### config.mk
export PLATFORM = asap7
export DESIGN_NAME = gshare_predictor_flat
export DESIGN_NICKNAME = d
export VERILOG_FILES = /design/src/rtl/gshare_predictor_if.sv /design/src/rtl/gshare_predictor.sv /design/src/flat_wrapper.sv
export SDC_FILE = /design/constraint.sdc
export NUM_CORES = 1
export LEC_CHECK = 0
export BUFFER_PORTS_ARGS = -buffer_cell BUFx2_ASAP7_75t_R
export CORE_ASPECT_RATIO = 0.5
export CORE_MARGIN = 3
export CORE_UTILIZATION = 47
export CORNER = TC
export CTS_CLUSTER_SIZE = 16
export DETAILED_ROUTE_END_ITERATION = 8
export PLACE_DENSITY = 0.69
export SLEW_MARGIN = 10
export SYNTH_ARGS = -nofsm -noshare
export SYNTH_HDL_FRONTEND = slang
export SYNTH_SLANG_ARGS = --single-unit
### constraint.sdc
# times in ps, capacitances in fF
create_clock -name clk -period 390 [get_ports clk]
set_input_delay 39 -clock clk [delete_from_list [all_inputs] [get_ports clk]]
set_output_delay 39 -clock clk [all_outputs]
set_load 1 [all_outputs]
### src/rtl/gshare_predictor_if.sv
`default_nettype none
// ============================================================================
// gshare_predictor_if : fetch-side prediction and commit-side update bundle.
// Revision: 1.0
// ============================================================================
interface gshare_predictor_if #(
  parameter int PC_W   = 32,
  parameter int CNT_W  = 2,
  parameter int HIST_W = 5
);
  logic              ready_o;
  logic              pred_valid_i;
  logic [PC_W-1:0]   pred_pc_i;
  logic              pred_taken_o;
  logic [CNT_W-1:0]  pred_counter_o;
  logic [HIST_W-1:0] pred_ghr_o;
  logic              upd_valid_i;
  logic [PC_W-1:0]   upd_pc_i;
  logic [HIST_W-1:0] upd_ghr_i;
  logic              upd_taken_i;
  logic              upd_mispredict_i;

  modport master (
    input  ready_o, pred_taken_o, pred_counter_o, pred_ghr_o,
    output pred_valid_i, pred_pc_i, upd_valid_i, upd_pc_i, upd_ghr_i,
           upd_taken_i, upd_mispredict_i
  );

  modport slave (
    output ready_o, pred_taken_o, pred_counter_o, pred_ghr_o,
    input  pred_valid_i, pred_pc_i, upd_valid_i, upd_pc_i, upd_ghr_i,
           upd_taken_i, upd_mispredict_i
  );
endinterface
`default_nettype wire

### src/rtl/gshare_predictor.sv
`default_nettype none
// ============================================================================
// gshare_predictor : PHT of saturating counters, speculative GHR, init sweep.
// GSHARE_EN defined -> index = PC ^ GHR; undefined -> PC-only (bimodal).
// Revision: 1.0
// ============================================================================
module gshare_predictor #(
  parameter int PC_W    = 32,
  parameter int PC_LSB  = 2,
  parameter int INDEX_W = 5,
  parameter int CNT_W   = 2,
  parameter int HIST_W  = 5
) (
  input  logic              clk,
  input  logic              rst,
  gshare_predictor_if.slave bus
);

  localparam int               DEPTH = 2**INDEX_W;
  localparam logic [CNT_W-1:0] CINIT = {1'b0, {(CNT_W-1){1'b1}}};
  localparam logic [CNT_W-1:0] CMAX  = {CNT_W{1'b1}};
`ifdef GSHARE_EN
  localparam bit HASH_EN = 1'b1;
`else
  localparam bit HASH_EN = 1'b0;
`endif

  typedef enum logic [0:0] {
    ST_INIT = 1'b0,
    ST_RUN  = 1'b1
  } state_e;

  state_e             state_q, state_d;
  logic [INDEX_W-1:0] init_ptr_q, init_ptr_d;
  logic [HIST_W-1:0]  ghr_q, ghr_d;
  logic [CNT_W-1:0]   pht_q [DEPTH];

  logic               pht_we;
  logic [INDEX_W-1:0] pht_waddr;
  logic [CNT_W-1:0]   pht_wdata;
  logic [INDEX_W-1:0] pred_idx, upd_idx;
  logic [CNT_W-1:0]   pred_cnt, upd_cnt;
  logic [HIST_W:0]    repair_hist, spec_hist;
  logic               run;

  function automatic logic [INDEX_W-1:0] pht_index(
    input logic [INDEX_W-1:0] pc_bits,
    input logic [HIST_W-1:0]  hist
  );
    logic [INDEX_W-1:0] hist_ext;
    hist_ext               = '0;
    hist_ext[HIST_W-1:0]   = hist;
    pht_index = pc_bits ^ (HASH_EN ? hist_ext : {INDEX_W{1'b0}});
  endfunction

  assign run      = (state_q == ST_RUN);
  assign pred_idx = pht_index(bus.pred_pc_i[PC_LSB +: INDEX_W], ghr_q);
  assign upd_idx  = pht_index(bus.upd_pc_i[PC_LSB +: INDEX_W], bus.upd_ghr_i);
  assign pred_cnt = pht_q[pred_idx];
  assign upd_cnt  = pht_q[upd_idx];

  // Shift-in by concatenation then truncation also covers HIST_W == 1.
  assign repair_hist = {bus.upd_ghr_i, bus.upd_taken_i};
  assign spec_hist   = {ghr_q, pred_cnt[CNT_W-1]};

  assign bus.ready_o        = run;
  assign bus.pred_counter_o = run ? pred_cnt : '0;
  assign bus.pred_taken_o   = run & pred_cnt[CNT_W-1];
  assign bus.pred_ghr_o     = run ? ghr_q : '0;

  always_comb begin
    state_d    = state_q;
    init_ptr_d = init_ptr_q;
    ghr_d      = ghr_q;
    pht_we     = 1'b0;
    pht_waddr  = init_ptr_q;
    pht_wdata  = CINIT;
    case (state_q)
      ST_INIT: begin
        pht_we     = 1'b1;
        init_ptr_d = init_ptr_q + 1'b1;
        if (&init_ptr_q) begin
          state_d = ST_RUN;
        end
      end
      ST_RUN: begin
        if (bus.upd_valid_i) begin
          pht_we    = 1'b1;
          pht_waddr = upd_idx;
          if (bus.upd_taken_i) begin
            pht_wdata = (upd_cnt == CMAX) ? upd_cnt : upd_cnt + 1'b1;
          end else begin
            pht_wdata = (upd_cnt == '0) ? upd_cnt : upd_cnt - 1'b1;
          end
        end
        // A commit-time repair overrides the speculative shift of this cycle.
        if (bus.upd_valid_i && bus.upd_mispredict_i) begin
          ghr_d = repair_hist[HIST_W-1:0];
        end else if (bus.pred_valid_i) begin
          ghr_d = spec_hist[HIST_W-1:0];
        end
      end
      default: begin
        state_d = ST_INIT;
      end
    endcase
  end

  always_ff @(posedge clk) begin
    if (rst) begin
      state_q    <= ST_INIT;
      init_ptr_q <= '0;
      ghr_q      <= '0;
    end else begin
      state_q    <= state_d;
      init_ptr_q <= init_ptr_d;
      ghr_q      <= ghr_d;
    end
  end

  always_ff @(posedge clk) begin
    if (!rst && pht_we) begin
      pht_q[pht_waddr] <= pht_wdata;
    end
  end

  logic unused_bits;
  assign unused_bits = ^{bus.pred_pc_i, bus.upd_pc_i, repair_hist[HIST_W], spec_hist[HIST_W]};

endmodule
`default_nettype wire

### src/flat_wrapper.sv
// flat-port wrapper written by rule: the top's interface ports become plain ports
module gshare_predictor_flat 
#(
  parameter int PC_W    = 32,
  parameter int PC_LSB  = 2,
  parameter int INDEX_W = 5,
  parameter int CNT_W   = 2,
  parameter int HIST_W  = 5
)
  (clk, rst, bus_ready_o, bus_pred_taken_o, bus_pred_counter_o, bus_pred_ghr_o, bus_pred_valid_i, bus_pred_pc_i, bus_upd_valid_i, bus_upd_pc_i, bus_upd_ghr_i, bus_upd_taken_i, bus_upd_mispredict_i);
  gshare_predictor_if #(.PC_W(PC_W), .CNT_W(CNT_W), .HIST_W(HIST_W)) bus_i ();
  input  logic clk;
  input  logic rst;
  output wire logic [$bits(bus_i.ready_o)-1:0] bus_ready_o;
  output wire logic [$bits(bus_i.pred_taken_o)-1:0] bus_pred_taken_o;
  output wire logic [$bits(bus_i.pred_counter_o)-1:0] bus_pred_counter_o;
  output wire logic [$bits(bus_i.pred_ghr_o)-1:0] bus_pred_ghr_o;
  input wire logic [$bits(bus_i.pred_valid_i)-1:0] bus_pred_valid_i;
  input wire logic [$bits(bus_i.pred_pc_i)-1:0] bus_pred_pc_i;
  input wire logic [$bits(bus_i.upd_valid_i)-1:0] bus_upd_valid_i;
  input wire logic [$bits(bus_i.upd_pc_i)-1:0] bus_upd_pc_i;
  input wire logic [$bits(bus_i.upd_ghr_i)-1:0] bus_upd_ghr_i;
  input wire logic [$bits(bus_i.upd_taken_i)-1:0] bus_upd_taken_i;
  input wire logic [$bits(bus_i.upd_mispredict_i)-1:0] bus_upd_mispredict_i;
  assign bus_ready_o = bus_i.ready_o;
  assign bus_pred_taken_o = bus_i.pred_taken_o;
  assign bus_pred_counter_o = bus_i.pred_counter_o;
  assign bus_pred_ghr_o = bus_i.pred_ghr_o;
  assign bus_i.pred_valid_i = bus_pred_valid_i;
  assign bus_i.pred_pc_i = bus_pred_pc_i;
  assign bus_i.upd_valid_i = bus_upd_valid_i;
  assign bus_i.upd_pc_i = bus_upd_pc_i;
  assign bus_i.upd_ghr_i = bus_upd_ghr_i;
  assign bus_i.upd_taken_i = bus_upd_taken_i;
  assign bus_i.upd_mispredict_i = bus_upd_mispredict_i;
  gshare_predictor #(.PC_W(PC_W), .PC_LSB(PC_LSB), .INDEX_W(INDEX_W), .CNT_W(CNT_W), .HIST_W(HIST_W)) u_core (.clk(clk), .rst(rst), .bus(bus_i));
endmodule
==> results.py, run 1 <==
metrics = {
    "yosys": {
        "ys_seq_area_share_pct": 30.4,
        "ys_ff_latch": 75,
        "synthAdderAreaFrac_pct": 0,
        "synth_comb_area_leader": "simple AND/OR/NAND/NOR gates",
        "yosysWarningCount": 1,
        "synth_compound_area_share_pct": 26.6,
        "synth_top_area_share_pct": 30.4,
        "synth_simple_gate_area_share_pct": 33.9,
        "ys_top_cells_by_area": "DFFHQNx1 (30%), NAND2x1 (13%), OA211x2 (10%), AND2x2 (6.4%), AO21x1 (5.5%)",
        "yosysTopAreaCell": "DFFHQNx1",
        "syn_area_per_cell_um2": 0.114,
        "syn_nets": 705,
        "synth_cell_types": 31,
        "syn_inst": 630,
        "netlist_area_um2": 72.1,
        "synthXorXnorAreaFrac_pct": 0.668,
    },
    "cells_and_area": {
        "n_fill_cell": 807,
        "mostFrequentLayoutCells": "NAND2x1 (103), DFFHQNx1 (75), INVx1 (63)",
        "mostFrequentLayoutCell": "NAND2x1",
        "antenna_cells": 0,
        "nets": 723,
        "drive_above_1_share_pct": 38.0,
        "design_area_um2": 76.4,
        "area_growth_syn_to_layout_pct": 5.97,
    },
    "placement": {
        "dp_slack_ps": 26.2,
        "dpl_cell_area_um2": 74.0,
        "place.gp.congestion": 0.561,
        "io_buffer_count": 28,
        "dp_hpwl_mm": 1.19,
    },
    "timing": {
        "tns_ps": 0,
        "finalCritPeriodShare_pct": 93.9,
        "setup_violations": 0,
        "min_period_ps": 366,
        "setup_ws_ps": 23.9,
        "fmax_mhz": 2730,
        "slew_violations": 0,
        "timing.slew.headroom_pct": 64.4,
        "skew_ps": 4.86,
        "tightest_slew_ps": 114,
        "rsz0062_at_grt": "false",
        "holdWs_ps": 10.1,
        "finalHoldViolCount": 0,
    },
    "clock_tree": {
        "cts_tree": "done",
        "cts_setup_buffers": 0,
        "post_cts_resized": 0,
        "clk_pin_slew_worst_paths_ps": 24,
        "cts_buffers": 9,
        "clkLatencyLatePin_ps": 66,
        "clockBufferDepth": 2,
        "cts_sinks": 75,
        "cts_root_buffer": "BUFx4",
        "cts_hold_buf": 1,
        "htree_levels": 3,
    },
    "critical_path": {
        "cp-end-kind": "output pin",
        "r2r_start": "u_core.pht_q[27][0]",
        "crit_required_ps": 351,
        "rr_worst_depth": 8,
        "slowest_delay_ps": 68,
        "criticalPathCategory": "reg -> out",
        "r2r_end": "u_core.pht_q[26][1]",
        "cp_num_buf_inv": 1,
        "crit_path_start": "u_core.pht_q[7][1]",
        "crit_slowest_cell": "DFFHQNx1",
        "rrSetupSlack_ps": 54,
        "worst-path-stages": 7,
        "crit_fanout": 3,
        "startpoint_type": "flip-flop",
        "critPathArrivalTime_ps": 327,
        "path_cells": "NAND2x1, OA211x2, OR3x1, AO33x2, NOR3x1, NOR2x1, BUFx2",
        "critPathCapture": "bus_pred_counter_o[1]",
        "crit_family": "simple AND/OR/NAND/NOR gates",
    },
    "routing": {
        "drt-pass1-iter-count": 4,
        "wl_per_cell_um": 2.32,
        "routed_wl_mm": 1.66,
        "drc_errors": 0,
        "ant_nets": 0,
        "num_vias": 5487,
        "drt_iter0_drc": 126,
        "vias_per_cell": 7.68,
    },
    "floorplan": {
        "die_area_um2": 347,
        "rows": 31,
        "num_io_pins": 84,
        "core_area_um2": 146,
        "initial_core_util_pct": 49.4,
        "die_w_um": 23.5,
        "dieHeight_um": 14.8,
    },
    "power": {
        "pwr-share-clk_pct": 38.9,
        "power_switching_mw": 0.127,
        "p_seq_share_pct": 46.4,
        "p_per_area_nw_per_um2": 6640,
        "combPwrFrac_pct": 14.7,
        "intPower_mw": 0.380,
        "power_switching_share_pct": 25.0,
        "vdd_ir_drop_max_mv": 2.47,
        "p_leak_nw": 74.6,
    },
    "hold_path": {
        "hold_path.startpoint": "rst",
        "worstHoldPathType": "in -> reg",
    },
    "outcome": {
        "status": "finished clean",
    },
    "run": {
        "cap_violations": 0,
    },
    "grt": {
        "grt_util_all_layers_pct": 5.64,
        "grt_max_degree": 57,
        "grt_pass1_wl_mm": 2.50,
        "grt_overflow": 0,
        "grt_pass1_vias": 4845,
    },
}
## worst register-to-register path: stages, from the launching register on
cell,delay (ps)
DFFHQNx1,70
NAND2x1,13
OA211x2,36
OR3x1,33
AO33x2,47
AO221x1,32
OA211x2,35
BUFx6f,28
AO21x2,41
## cell type report
cell class | count | area, µm² | area share (%)
multi-input cells | 457 | 44.1 | 57.7
flip-flops and latches | 75 | 21.9 | 28.6
repair buffers | 42 | 3.54 | 4.64
inverters | 63 | 2.76 | 3.61
clock buffers | 14 | 2.23 | 2.92
well taps | 62 | 1.81 | 2.37
clock inverters | 1 | 0.0729 | 0.0955
## worst min-delay path by stage
stage | end | slack, ps | cells past startpoint
CTS | u_core.bus.ready_o | 9 | 3
global route | u_core.bus.ready_o | 8 | 3
floorplan | u_core.ghr_q[4] | 57 | 1
global placement | u_core.ghr_q[4] | 59 | 1
finish | u_core.bus.ready_o | 10 | 3
detailed placement | u_core.ghr_q[4] | 59 | 1
## cell families (layout without fill, tap and decap cells)
kind of cell | count (synthesis) | in the layout
XOR/XNOR | 3 | 3
AND/OR/NAND/NOR | 278 | 278
flip-flops | 75 | 75
AO/OA/AOI/OAI | 176 | 176
buffers and inverters | 98 | 120
## per-layer routing
layer,up-vias,track usage (%),wire (µm)
M1,2155,-,-
M2,2977,13.3,693
M3,315,10.6,729
M4,40,1.41,161
M5,0,1.92,71
M6,0,0,0
M7,-,0,0
## Yosys cell counts
cell,number
BUFx6f,4
XNOR2x2,2
BUFx5,1
AOI211x1,5
AOI21x1,5
OA211x2,62
BUFx2,24
AO21x2,16
BUFx12f,2
OA33x2,2
AO21x1,45
AOI221x1,1
XOR2x2,1
AO33x2,2
OR3x1,35
BUFx3,3
OA21x2,33
AND4x1,2
OR2x2,19
AND3x1,22
BUFx4f,1
OR5x1,1
NOR3x1,1
NAND2x1,103
AO211x2,1
AO221x1,1
NOR2x1,42
AND2x2,53
DFFHQNx1,75
INVx1,63
OAI21x1,3
## sequential cells by signal, indices dropped and copies added (netlist names)
| signal | flops |
|---|---|
| u_core.bus.ready_o | 1 |
| u_core.ghr_q | 5 |
| u_core.init_ptr_q | 5 |
| u_core.pht_q | 64 |
## power by group through the flow
stage | sequential (mW) | clock (mW) | combinational, mW
2_1_floorplan | 0.245 | 0 | 0.0632
3_3_place_gp | 0.245 | 0 | 0.0727
3_5_place_dp | 0.245 | 0 | 0.0730
4_1_cts | 0.236 | 0.199 | 0.0735
5_1_grt | 0.236 | 0.206 | 0.0774
6_report | 0.236 | 0.197 | 0.0745
## stage by stage
stage          utilization (%)  cells  power, mW
2_1_floorplan                -    630      0.308
3_3_place_gp              50.7    698      0.318
3_5_place_dp              50.7    698      0.318
4_1_cts                   52.3    714      0.508
5_1_grt                   52.3    714      0.519
6_report                  52.3    714      0.507
(Power assumes the default switching activity.)
==> run 2, diff against run 1 <==
--- a/config.mk
+++ b/config.mk
@@ -5,6 +5,7 @@
 export SDC_FILE = /design/constraint.sdc
 export NUM_CORES = 1
 export LEC_CHECK = 0
+export ABC_AREA = 1
 export BUFFER_PORTS_ARGS = -buffer_cell BUFx2_ASAP7_75t_R
 export CORE_ASPECT_RATIO = 0.5
 export CORE_MARGIN = 3
@@ -12,8 +13,9 @@
 export CORNER = TC
 export CTS_CLUSTER_SIZE = 16
 export DETAILED_ROUTE_END_ITERATION = 8
-export PLACE_DENSITY = 0.69
+export PLACE_DENSITY = 0.68
 export SLEW_MARGIN = 10
 export SYNTH_ARGS = -nofsm -noshare
 export SYNTH_HDL_FRONTEND = slang
 export SYNTH_SLANG_ARGS = --single-unit
+export TNS_END_PERCENT = 20
==> results.py, run 2 <==
metrics = {
    "floorplan": {
        "die_area_um2": 390,
        "num_io_pins": 84,
        "initial_core_util_pct": 49.0,
        "dieHeight_um": 15.5,
        "rows": 34,
        "core_area_um2": 174,
        "die_w_um": 25.1,
    },
    "grt": {
        "grt_overflow": 0,
        "grt_util_all_layers_pct": 6.04,
        "grt_pass1_vias": 5690,
        "grt_max_degree": 30,
        "grt_pass1_wl_mm": 3.02,
    },
    "timing": {
        "finalHoldViolCount": 0,
        "timing.slew.headroom_pct": 53.2,
        "tightest_slew_ps": 150,
        "slew_violations": 0,
        "fmax_mhz": 2640,
        "finalCritPeriodShare_pct": 97.1,
        "rsz0062_at_grt": "false",
        "tns_ps": 0,
        "min_period_ps": 379,
        "setup_violations": 0,
        "skew_ps": 6.78,
    },
    "cells_and_area": {
        "mostFrequentLayoutCells": "AOI21x1 (105), NAND2x1 (89), OAI21x1 (86)",
        "antenna_cells": 0,
        "multiInputGateArea_um2": 54.0,
        "seq_area_um2": 21.9,
        "reg_top3": "u_core.pht_q (64), u_core.ghr_q (5), u_core.init_ptr_q (5)",
        "largest_reg_flops": 64,
        "n_fill_cell": 929,
        "regMostFlops": "u_core.pht_q",
        "mostFrequentLayoutCell": "AOI21x1",
        "drive_above_1_share_pct": 20.5,
        "area_growth_syn_to_layout_pct": 5.00,
        "utilization_pct": 51.4,
        "nets": 836,
    },
    "power": {
        "p_per_area_nw_per_um2": 7230,
        "p_seq_share_pct": 41.7,
        "power_switching_mw": 0.202,
        "vdd_ir_drop_max_mv": 2.75,
        "intPower_mw": 0.447,
        "p_leak_nw": 78.1,
        "power_switching_share_pct": 31.1,
        "combPwrFrac_pct": 23.9,
        "pwr-share-clk_pct": 34.4,
    },
    "critical_path": {
        "crit_top_cell": "NAND2x2",
        "startpoint_type": "flip-flop",
        "path_cells": "INVx4, NAND2x2, NOR2x1, AO21x1, OA211x2, NAND2x2, INVx1, AO21x1, NAND2x2",
        "crit_required_ps": 444,
        "cp_num_buf_inv": 2,
        "slowest_delay_ps": 68,
        "critPathArrivalTime_ps": 432,
        "cp-end-kind": "flip-flop",
        "crit_fanout": 12,
        "crit_slowest_cell": "DFFHQNx1",
        "crit_family": "compound AO/OA/AOI/OAI gates",
        "criticalPathCategory": "reg -> reg",
    },
    "routing": {
        "vias_per_cell": 7.57,
        "drc_errors": 0,
        "wl_per_cell_um": 2.31,
        "ant_nets": 0,
        "num_vias": 6310,
        "drt_iter0_drc": 91,
        "routed_wl_mm": 1.93,
        "drt-pass1-iter-count": 4,
    },
    "yosys": {
        "yosysMostFrequentCell": "AOI21x1",
        "syn_inst": 742,
        "syn_area_per_cell_um2": 0.115,
        "ys_top_cells_by_area": "DFFHQNx1 (26%), AOI21x1 (14%), OAI21x1 (12%), NAND2x1 (9.1%), NOR2x1 (8.0%)",
        "syn_nets": 817,
        "ys_top_cells_by_count": "AOI21x1 (105), NAND2x1 (89), OAI21x1 (86)",
        "yosysTopAreaCell": "DFFHQNx1",
        "yosysWarningCount": 1,
        "ys_seq_area_share_pct": 25.6,
        "synth_cell_types": 26,
        "ys_ff_latch": 75,
        "yosys_most_used_dff": "DFFHQNx1",
        "synth_top_area_share_pct": 25.6,
        "async_reset_ff_share_pct": 0,
        "netlist_area_um2": 85.5,
    },
    "clock_tree": {
        "cts_hold_buf": 1,
        "cts_sinks": 75,
        "clk_pin_slew_worst_paths_ps": 28,
        "clockBufferDepth": 2,
        "cts_root_buffer": "BUFx4",
        "cts_buffers": 9,
        "post_cts_resized": 0,
        "htree_levels": 3,
        "cts_setup_buffers": 0,
        "cts_tree": "done",
        "clkLatencyLatePin_ps": 68,
    },
    "placement": {
        "place.gp.congestion": 0.585,
        "io_buffer_count": 28,
        "dp_hpwl_mm": 1.42,
    },
    "hold_path": {
        "worstHoldPathType": "in -> reg",
    },
    "outcome": {
        "status": "finished clean",
    },
    "run": {
        "cap_violations": 0,
    },
}
==> run 2: changes by cell type in the layout (fill, tap and decap cells not counted), sizes merged, moves of 34 or more <==
| cell | previous run | this run |
|---|---|---|
| AOI21 | 5 | 105 |
| AND2 | 53 | 12 |
| OA211 | 62 | 1 |
| NOR2 | 42 | 90 |
| OR3 | 35 | 1 |
| OAI21 | 3 | 86 |
| INV | 64 | 98 |
==> run 2: final cells by class <==
cell class,count,share of cell area (%)
clock inverters,2,0.195
clock buffers,14,2.79
multi-input cells,526,60.2
well taps,68,2.21
repair buffers,53,5.34
inverters,96,4.94
flip-flops and latches,75,24.4
==> run 2: per-stage QoR <==
step                setup WS (ps)  hold slack, ps  total power, mW  area (µm²)  cells
finish                       11.4            5.86            0.649        89.8    834
global route                0.600            5.44            0.666        89.8    834
CTS                          18.6            4.90            0.649        89.8    834
detailed placement           20.2            62.9            0.434        87.0    817
global placement             22.6            60.9            0.432        87.0    817
floorplan                    70.6            58.2            0.418        85.5    742
==> run 2: power by group through the flow <==
stage	logic [mW]	clock network [mW]	registers, mW
final	0.155	0.224	0.270
after detailed placement	0.154	0	0.280
after global routing	0.163	0.231	0.271
after CTS	0.155	0.224	0.270
after global placement	0.152	0	0.280
after floorplan	0.140	0	0.278
==> run 2: cells by family (layout without fill, tap and decap cells) <==
| kind of cell | count (synthesis) | count (layout) | synth area share [%] |
|---|---|---|---|
| simple gates | 220 | 220 | 24.2 |
| buf+inv | 141 | 165 | 11.3 |
| flops | 75 | 75 | 25.6 |
| compound gates | 306 | 306 | 39.0 |
==> run 2: worst paths after layout <==
path / startpoint / to / slack [ps] / depth (start not counted)
min reg2reg: u_core.init_ptr_q[1] / u_core.init_ptr_q[1] / 62 / 1
max: u_core.bus.ready_o / u_core.pht_q[4][0] / 11 / 9
min: rst / u_core.ghr_q[0] / 6 / 3
max reg2reg: u_core.bus.ready_o / u_core.pht_q[4][0] / 11 / 9
==> run 2: tightest hold or removal path, stage by stage <==
cell	delay, ps
BUFx2	13
BUFx2	25
AOI21x1	11
==> run 2: layer usage <==
metal  routed length [µm]  vias to the layer above  track usage [%]
M5                     59                        2             1.55
M4                    211                       57             1.96
M7                      0                        -                0
M1                      -                     2458                -
M3                    870                      346             11.1
M2                    788                     3447             14.7
M6                      0                        0                0
==> run 3, diff against run 2 <==
==> constraint.sdc (replaced) <==
# times in ps, capacitances in fF
create_clock -name clk -period 370 [get_ports clk]
set_input_delay 37 -clock clk [delete_from_list [all_inputs] [get_ports clk]]
set_output_delay 37 -clock clk [all_outputs]
set_load 1 [all_outputs]
==> results.py, run 3 (synthesized netlist as in run 2, its figures left out) <==
metrics = {
    "cells_and_area": {
        "area_growth_syn_to_layout_pct": 5.82,
        "nets": 842,
        "antenna_cells": 0,
        "largest_reg_flops": 64,
        "fin_cells": 840,
        "multiInputGateArea_um2": 54.0,
        "utilization_pct": 51.8,
        "mostFrequentLayoutCell": "AOI21x1",
        "reg_top3": "u_core.pht_q (64), u_core.ghr_q (5), u_core.init_ptr_q (5)",
        "regMostFlops": "u_core.pht_q",
        "seq_area_um2": 21.9,
        "drive_above_1_share_pct": 21.2,
        "n_fill_cell": 925,
        "mostFrequentLayoutCells": "AOI21x1 (105), NAND2x1 (89), OAI21x1 (86)",
    },
    "timing": {
        "finalCritPeriodShare_pct": 96.1,
        "timing.slew.headroom_pct": 66.4,
        "tns_ps": 0,
        "slew_violations": 0,
        "tightest_slew_ps": 108,
        "rsz0062_at_grt": "false",
        "fmax_mhz": 2810,
        "setup_violations": 0,
        "min_period_ps": 356,
        "finalHoldViolCount": 0,
        "skew_ps": 5.41,
    },
    "grt": {
        "grt_util_all_layers_pct": 6.14,
        "grt_pass1_vias": 5733,
        "grt_pass1_wl_mm": 3.05,
        "grt_max_degree": 30,
        "grt_overflow": 0,
    },
    "floorplan": {
        "rows": 34,
        "initial_core_util_pct": 49.0,
        "die_area_um2": 390,
        "die_w_um": 25.1,
        "dieHeight_um": 15.5,
        "num_io_pins": 84,
        "core_area_um2": 174,
    },
    "routing": {
        "drt_iter0_drc": 64,
        "wl_per_cell_um": 2.35,
        "routed-wl-m3_um": 872,
        "drc_errors": 0,
        "routed_wl_mm": 1.97,
        "vias_per_cell": 7.54,
        "num_vias": 6333,
        "ant_nets": 0,
        "drt-pass1-iter-count": 4,
        "wl_m2_um": 796,
        "wl_m4_um": 231,
    },
    "hold_path": {
        "worstHoldPathType": "in -> reg",
        "min_path_cells": 3,
    },
    "critical_path": {
        "rrSetupSlack_ps": 14,
        "slowest_delay_ps": 67,
        "cp_num_buf_inv": 3,
        "crit_top_cell": "NAND2x1",
        "critPathArrivalTime_ps": 409,
        "criticalPathCategory": "reg -> reg",
        "startpoint_type": "flip-flop",
        "crit_slowest_cell": "DFFHQNx1",
        "worst-path-stages": 10,
        "cp-end-kind": "flip-flop",
        "crit_required_ps": 424,
        "path_cells": "INVx4, NAND2x2, NAND2x1, OA21x2, INVx2, AND3x1, INVx1, NOR2x1, OAI21x1, NAND2x1",
        "rr_worst_depth": 10,
        "crit_fanout": 12,
        "crit_family": "simple AND/OR/NAND/NOR gates",
    },
    "placement": {
        "io_buffer_count": 28,
        "numPlacedInstances": 820,
        "dp_hpwl_mm": 1.42,
        "place.gp.congestion": 0.593,
    },
    "power": {
        "p_leak_nw": 79.0,
        "p_per_area_nw_per_um2": 7660,
        "vdd_ir_drop_max_mv": 2.56,
    },
    "clock_tree": {
        "clockBufferDepth": 2,
        "clk_pin_slew_worst_paths_ps": 28,
        "cts_root_buffer": "BUFx4",
        "cts_buffers": 9,
        "cts_sinks": 75,
        "htree_levels": 3,
        "clkLatencyLatePin_ps": 67,
        "cts_tree": "done",
    },
    "outcome": {
        "status": "finished clean",
    },
    "run": {
        "cap_violations": 0,
    },
}
run 3: path summary, 6_finish.rpt:
path,start,to
worst max register to register,u_core.bus.ready_o,u_core.pht_q[11][0]
worst min-delay path,rst,u_core.ghr_q[0]
worst min register to register,u_core.init_ptr_q[1],u_core.init_ptr_q[1]
worst max-delay path,u_core.bus.ready_o,u_core.pht_q[11][0]
run 3: area by class of cell:
cell class,count,share of cell area (%)
multi-input combinational,526,59.7
sequential,75,24.2
timing repair buffer,59,5.95
inverter,96,4.92
clock buffer,14,2.92
tap,68,2.19
clock inverter,2,0.161
run 3: metal layers:
metal  share of wire [%]  track usage [%]  up-vias
M1                     -                -     2470
M2                    40             15.3     3405
M3                    44             11.2      396
M4                    12             1.54       58
M5                   3.5             1.73        2
M6                     0                0        2
M7                     0                0        -
run 3: timing repair:
action | in CTS | in global routing
pin swaps | 0 | 1
setup buffers | 0 | 3
hold buffers | 1 | 0
hold endpoints to repair | 1 | 0
setup endpoints to repair | 8 | 8
gates cloned | 0 | 0
resized for setup | 1 | 0
run 3: tightest hold or removal path, cell delays in order:
cell and delay (ps):
BUFx2 13, BUFx2 25, AOI21x1 12
run 3: stage by stage:
stage | total power [mW] | cell area (µm²) | setup slack, ps | hold slack, ps
after global routing | 0.712 | 90.5 | 2.22 | 2.08
after CTS | 0.692 | 90.2 | 10.4 | 3.82
after global placement | 0.457 | 87.3 | -1.29 | 61.7
after floorplan | 0.440 | 85.5 | 50.6 | 58.2
after detailed placement | 0.459 | 87.3 | -8.53 | 61.6
final | 0.693 | 90.5 | 14.3 | 4.05
run 3: power by group:
part           internal (mW)  total [mW]  switching [mW]
clock network          0.149       0.242          0.0934
registers              0.267       0.285          0.0184
logic                 0.0657       0.166          0.0998
total                  0.481       0.693           0.212
